<file path="config.mk">
export PLATFORM = asap7
export DESIGN_NAME = mac_operand_feeder
export DESIGN_NICKNAME = d
export VERILOG_FILES = /design/src/rtl/mac_operand_feeder.sv
export SDC_FILE = /design/constraint.sdc
export NUM_CORES = 1
export LEC_CHECK = 0
export ABC_AREA = 0
export ABC_CLOCK_PERIOD_IN_PS = 717
export BUFFER_PORTS_ARGS = -buffer_cell BUFx3_ASAP7_75t_R
export CAP_MARGIN = 5
export CORE_ASPECT_RATIO = 1.75
export CORE_MARGIN = 1.2
export CORE_UTILIZATION = 60
export CORNER = WC
export DETAILED_ROUTE_END_ITERATION = 10
export GPL_ROUTABILITY_DRIVEN = 0
export HOLD_SLACK_MARGIN = 2.0
export PLACE_DENSITY = 0.8
export REMOVE_ABC_BUFFERS = 1
export SYNTH_ARGS = -nofsm -noshare
export SYNTH_HDL_FRONTEND = slang
export SYNTH_SLANG_ARGS = --single-unit
</file>
<file path="constraint.sdc">
# times in ps, capacitances in fF
create_clock -name clk -period 717 [get_ports clk]
set_input_delay 71.7 -clock clk [delete_from_list [all_inputs] [get_ports clk]]
set_output_delay 71.7 -clock clk [all_outputs]
set_load 1 [all_outputs]
</file>
<file path="src/rtl/mac_operand_feeder.sv">
//------------------------------------------------------------------------------
// mac_operand_feeder
//
// Upstream stage of the 4-bit MAC core. Host operand pairs are buffered in a
// small FIFO. Whenever TERMS pairs are waiting, a run is launched: a one-cycle
// go pulse, then TERMS consecutive cycles streaming one pair per cycle on a/b.
// After that the block waits for the core's done. A watchdog gives up after
// TIMEOUT cycles and raises a sticky error flag.
//
// Parameters:
//   DEPTH   - FIFO depth in pairs (power of two, >= 2, >= TERMS)
//   TERMS   - pairs per MAC run (1..DEPTH)
//   TIMEOUT - cycles allowed in WAIT_DONE before giving up (>= 1)
//
// Ports:
//   clk          in   clock, all logic on the rising edge
//   rst          in   synchronous active-high reset
//   in_valid     in   host offers {in_a, in_b}
//   in_a, in_b   in   host operands (4 bits each)
//   in_ready     out  FIFO not full (decoded from fifo_count)
//   go           out  one-cycle run-start pulse
//   a, b         out  operands to the core (0 outside FEED)
//   feed_valid   out  a/b carry a live pair this cycle
//   done         in   run complete from the core (used only in WAIT_DONE)
//   busy         out  FSM is not IDLE
//   fifo_count   out  pairs currently buffered
//   run_count    out  completed runs, wraps 255 -> 0
//   timeout_err  out  sticky watchdog flag, cleared only by rst
//------------------------------------------------------------------------------
module mac_operand_feeder #(
  parameter int DEPTH   = 16,
  parameter int TERMS   = 4,
  parameter int TIMEOUT = 64
) (
  input  logic                     clk,
  input  logic                     rst,
  input  logic                     in_valid,
  input  logic [3:0]               in_a,
  input  logic [3:0]               in_b,
  output logic                     in_ready,
  output logic                     go,
  output logic [3:0]               a,
  output logic [3:0]               b,
  output logic                     feed_valid,
  input  logic                     done,
  output logic                     busy,
  output logic [$clog2(DEPTH):0]   fifo_count,
  output logic [7:0]               run_count,
  output logic                     timeout_err
);

  localparam int AW = $clog2(DEPTH);
  localparam int CW = AW + 1;
  localparam int BW = $clog2(TERMS + 1);
  localparam int WW = $clog2(TIMEOUT + 1);

  localparam logic [CW-1:0] C_DEPTH     = CW'(DEPTH);
  localparam logic [CW-1:0] C_TERMS     = CW'(TERMS);
  localparam logic [BW-1:0] C_LAST_BEAT = BW'(TERMS - 1);
  localparam logic [WW-1:0] C_WD_LAST   = WW'(TIMEOUT - 1);

  typedef enum logic [1:0] {
    S_IDLE,
    S_START,
    S_FEED,
    S_WAIT_DONE
  } state_t;

  state_t          r_state;
  state_t          w_nextState;

  logic [7:0]      r_mem [DEPTH];
  logic [AW-1:0]   r_wrPtr;
  logic [AW-1:0]   r_rdPtr;
  logic [CW-1:0]   r_count;
  logic [BW-1:0]   r_beat;
  logic [WW-1:0]   r_wdog;

  logic            w_push;
  logic            w_pop;
  logic [AW-1:0]   w_rdNext;
  logic [7:0]      w_headPair;
  logic            w_runDone;
  logic            w_runTimeout;

  // in_ready looks only at the current count, so a pop in the same cycle as
  // a full FIFO does not open the door for a push.
  assign in_ready   = (r_count != C_DEPTH);
  assign w_push     = in_valid && in_ready;
  assign w_pop      = (r_state == S_FEED);
  assign fifo_count = r_count;

  // a/b are registered, so the pair loaded at an edge must be the head as it
  // will be after that edge's pop: one slot further on while still feeding.
  assign w_rdNext   = w_pop ? (r_rdPtr + AW'(1)) : r_rdPtr;
  assign w_headPair = r_mem[w_rdNext];

  // Next-state decode for the run sequencer; done only matters while waiting,
  // and a done in the final watchdog cycle still counts as a completed run.
  always_comb begin
    w_nextState  = r_state;
    w_runDone    = 1'b0;
    w_runTimeout = 1'b0;
    case (r_state)
      S_IDLE: begin
        if (r_count >= C_TERMS) begin
          w_nextState = S_START;
        end
      end
      S_START: begin
        w_nextState = S_FEED;
      end
      S_FEED: begin
        if (r_beat == C_LAST_BEAT) begin
          w_nextState = S_WAIT_DONE;
        end
      end
      S_WAIT_DONE: begin
        if (done) begin
          w_runDone   = 1'b1;
          w_nextState = S_IDLE;
        end else if (r_wdog == C_WD_LAST) begin
          w_runTimeout = 1'b1;
          w_nextState  = S_IDLE;
        end
      end
      default: begin
        w_nextState = S_IDLE;
      end
    endcase
  end

  // FIFO storage needs no reset: flushing is done by clearing the pointers
  // and the count.
  always_ff @(posedge clk) begin
    if (w_push) begin
      r_mem[r_wrPtr] <= {in_a, in_b};
    end
  end

  // State, FIFO bookkeeping, beat/watchdog counters and all registered
  // outputs. Outputs are computed from the next state so they line up with
  // the state they describe.
  always_ff @(posedge clk) begin
    if (rst) begin
      r_state     <= S_IDLE;
      r_wrPtr     <= '0;
      r_rdPtr     <= '0;
      r_count     <= '0;
      r_beat      <= '0;
      r_wdog      <= '0;
      go          <= 1'b0;
      a           <= '0;
      b           <= '0;
      feed_valid  <= 1'b0;
      busy        <= 1'b0;
      run_count   <= '0;
      timeout_err <= 1'b0;
    end else begin
      r_state <= w_nextState;

      if (w_push) begin
        r_wrPtr <= r_wrPtr + AW'(1);
      end
      r_rdPtr <= w_rdNext;

      case ({w_push, w_pop})
        2'b10:   r_count <= r_count + CW'(1);
        2'b01:   r_count <= r_count - CW'(1);
        default: r_count <= r_count;
      endcase

      r_beat <= (r_state == S_FEED)      ? (r_beat + BW'(1)) : '0;
      r_wdog <= (r_state == S_WAIT_DONE) ? (r_wdog + WW'(1)) : '0;

      go         <= (w_nextState == S_START);
      feed_valid <= (w_nextState == S_FEED);
      a          <= (w_nextState == S_FEED) ? w_headPair[7:4] : 4'd0;
      b          <= (w_nextState == S_FEED) ? w_headPair[3:0] : 4'd0;
      busy       <= (w_nextState != S_IDLE);

      if (w_runDone) begin
        run_count <= run_count + 8'd1;
      end
      if (w_runTimeout) begin
        timeout_err <= 1'b1;
      end
    end
  end

endmodule

</file>
==> flow_summary.json <==
{
  "timing_hold_violations_final": 0,
  "crit_type": "register to register",
  "setup_ws_ps": 138,
  "port_buffers": 37,
  "hold_class": "input port to register",
  "ys_top_cells_by_area": "DFFHQNx1 39%, AO21x1 10%, NOR2x1 9.4%",
  "finalCritPeriodShare_pct": 80.7,
  "comb_power_share_pct": 37.2,
  "final_area_um2": 137,
  "synth-seq-cells": 173,
  "synth_commonest_cells": "173 x DFFHQNx1, 150 x AO21x1, 138 x NOR2x1",
  "synth_top_area_share_pct": 39.3,
  "swShare_pct": 30.9,
  "die-area_um2": 293,
  "ios": 38,
  "num_antenna_cells": 0,
  "die_h_um": 21.8,
  "cts_setup_buffers": 0,
  "rows": 71,
  "powerDensity_nw_per_um2": 6340,
  "grt_remaining_overflow": 0,
  "grt_max_degree": 75,
  "clk_pin_slew_ps": 24,
  "globalRouteTotalUtil_pct": 10.8,
  "wl_m2_um": 867,
  "synth_cells": 1014,
  "synth_flop_cell": "DFFHQNx1",
  "initial_core_util_pct": 60.9,
  "slew_violations": 0,
  "cts_buffers": 17,
  "syn_area_um2": 129,
  "area_delta_synth_final_pct": 6.51,
  "dp_slack_ps": 152,
  "switchingPower_uw": 268,
  "worstMarginPinSlew_ps": 263,
  "clock_power_share_pct": 24.1,
  "grt_pass1_vias": 8021,
  "grt_pass1_wl_um": 4060,
  "fp.dieW_um": 13.5,
  "worst_ep_required_time_ps": 836,
  "synth_cell_types": 39,
  "cts_buffer_depth": 2,
  "fin_crit_ps": 579,
  "synth.most_common_cell": "DFFHQNx1",
  "peakVddDrop_mv": 3.87,
  "cts-hold-fix-buffers": 11,
  "status": "complete, no violations",
  "coreArea_um2": 211,
  "initialDrtViolationCount": 224,
  "drt_wl_total_um": 2580,
  "slew_headroom_pct": 17.8,
  "wl_per_cell_um": 2.21,
  "clk_latency_ps": 130,
  "maxCapViolations": 0,
  "ant_nets": 0,
  "cellLeakagePower_uw": 1.65,
  "hpwl_um": 1800,
  "start_kind": "register",
  "drc": 0,
  "netlist.top_cell.by_area": "DFFHQNx1",
  "firstDrtPassIters": 4,
  "yosysWarnings": 1,
  "synth_area_per_cell_um2": 0.127,
  "p_int_uw": 598,
  "final-instance-count-excl-fill": 1165,
  "ctsResizeCount": 0,
  "route.m4.wl_um": 207,
  "wl_m3_um": 1440,
  "setup_viol": 0,
  "fin_nets": 1025,
  "cp-end-kind": "register",
  "placed_cell_area_um2": 130,
  "ctsRootBufferMaster": "BUFx4",
  "reg2reg_slack_ps": 138,
  "seq_power_share_pct": 38.7,
  "dp.cells": 1123,
  "cts.sinks": 173,
  "clock.fmax_mhz": 1730,
  "top_layer_used": "M5",
  "async_flop_share_pct": 0,
  "vias": 8673,
  "drive_gt1_share_pct": 20.8,
  "rsz0062_at_grt": "false",
  "cp.arrival_ps": 698,
  "vias_per_cell": 7.44,
  "clock_skew_ps": 8.14,
  "cts.htree.levels": 4,
  "path_max_fanout": 74,
  "cts_tree": "done",
  "ys_seq_area_share_pct": 39.3
}
## sequential cells by signal, summed over array words and instances, names as in the netlist
| register | flops |
|---|---|
| r_rdPtr | 4 |
| r_wrPtr | 4 |
| fifo_count | 5 |
| feed_valid | 1 |
| busy | 1 |
| r_state | 2 |
| run_count | 8 |
| go | 1 |
| a | 4 |
| b | 4 |
| r_mem | 128 |
| r_beat | 3 |
| r_wdog | 7 |
| timeout_err | 1 |
## cell type report
cell class,instances,area (µm²)
clock buffer,31,5.86
fill,1115,74.3
inverter,97,4.32
multi-input combinational,663,67.2
sequential,173,50.5
tap,142,4.14
timing repair buffer,59,4.90
## placed cells by master (no fill, tap or decap), types with 29 or more instances in the layout
master,count
INVx1,93
NOR2x1,138
OAI22x1,32
AO21x1,150
AND3x1,29
BUFx3,38
DFFHQNx1,171
OR3x1,32
OA211x2,41
NAND2x1,76
## per-layer routing
layer / vias to the layer above / track usage, %
M7: - / 0
M6: 0 / 0
M5: 0 / 2.98
M4: 49 / 2.42
M3: 456 / 24.8
M2: 4716 / 21.7
M1: 3452 / -
## worst max-delay path, cell delays in order (launching register included)
cell and delay (ps):
DFFHQNx3 155, BUFx5 111, AND2x2 90, AO22x1 50
OR4x1 62, AO31x2 31, OA211x2 51
## worst paths after layout
path | from | endpoint | depth (start not counted)
hold / removal | rst | r_rdPtr[3]$_SDFF_PP0_ | 4
setup / recovery | r_rdPtr[1]$_SDFF_PP0_ | a[3]$_SDFF_PP0_ | 6
setup reg to reg | r_rdPtr[1]$_SDFF_PP0_ | a[3]$_SDFF_PP0_ | 6
hold reg to reg | r_beat[0]$_SDFF_PP0_ | r_beat[0]$_SDFF_PP0_ | 1
## power groups by stage
stage	registers (µW)	logic (µW)	clock network, µW
2_1_floorplan	345	264	0
3_3_place_gp	343	317	0
3_5_place_dp	343	319	0
4_1_cts	336	322	211
5_1_grt	338	337	218
6_report	336	323	209
## per-stage QoR
step | hold slack, ps | TNS, ps | total power, µW | utilization (%)
floorplan | 67.0 | -2974 | 609 | -
global placement | 96.4 | 0 | 660 | 61.7
detailed placement | 98.0 | 0 | 663 | 61.7
CTS | 11.6 | 0 | 868 | 64.8
global route | 8.57 | 0 | 893 | 64.8
finish | 14.3 | 0 | 868 | 64.8
## cells by family after synthesis
group,count (synthesis),synth area share (%)
and+or+nand+nor,347,25.1
AOI/OAI and AO/OA,302,25.3
buffers and inverters,178,8.47
DFF,173,39.3
xor gates and xnor gates,12,1.51
adders and majority gates,2,0.318
(Power assumes the default switching activity.)
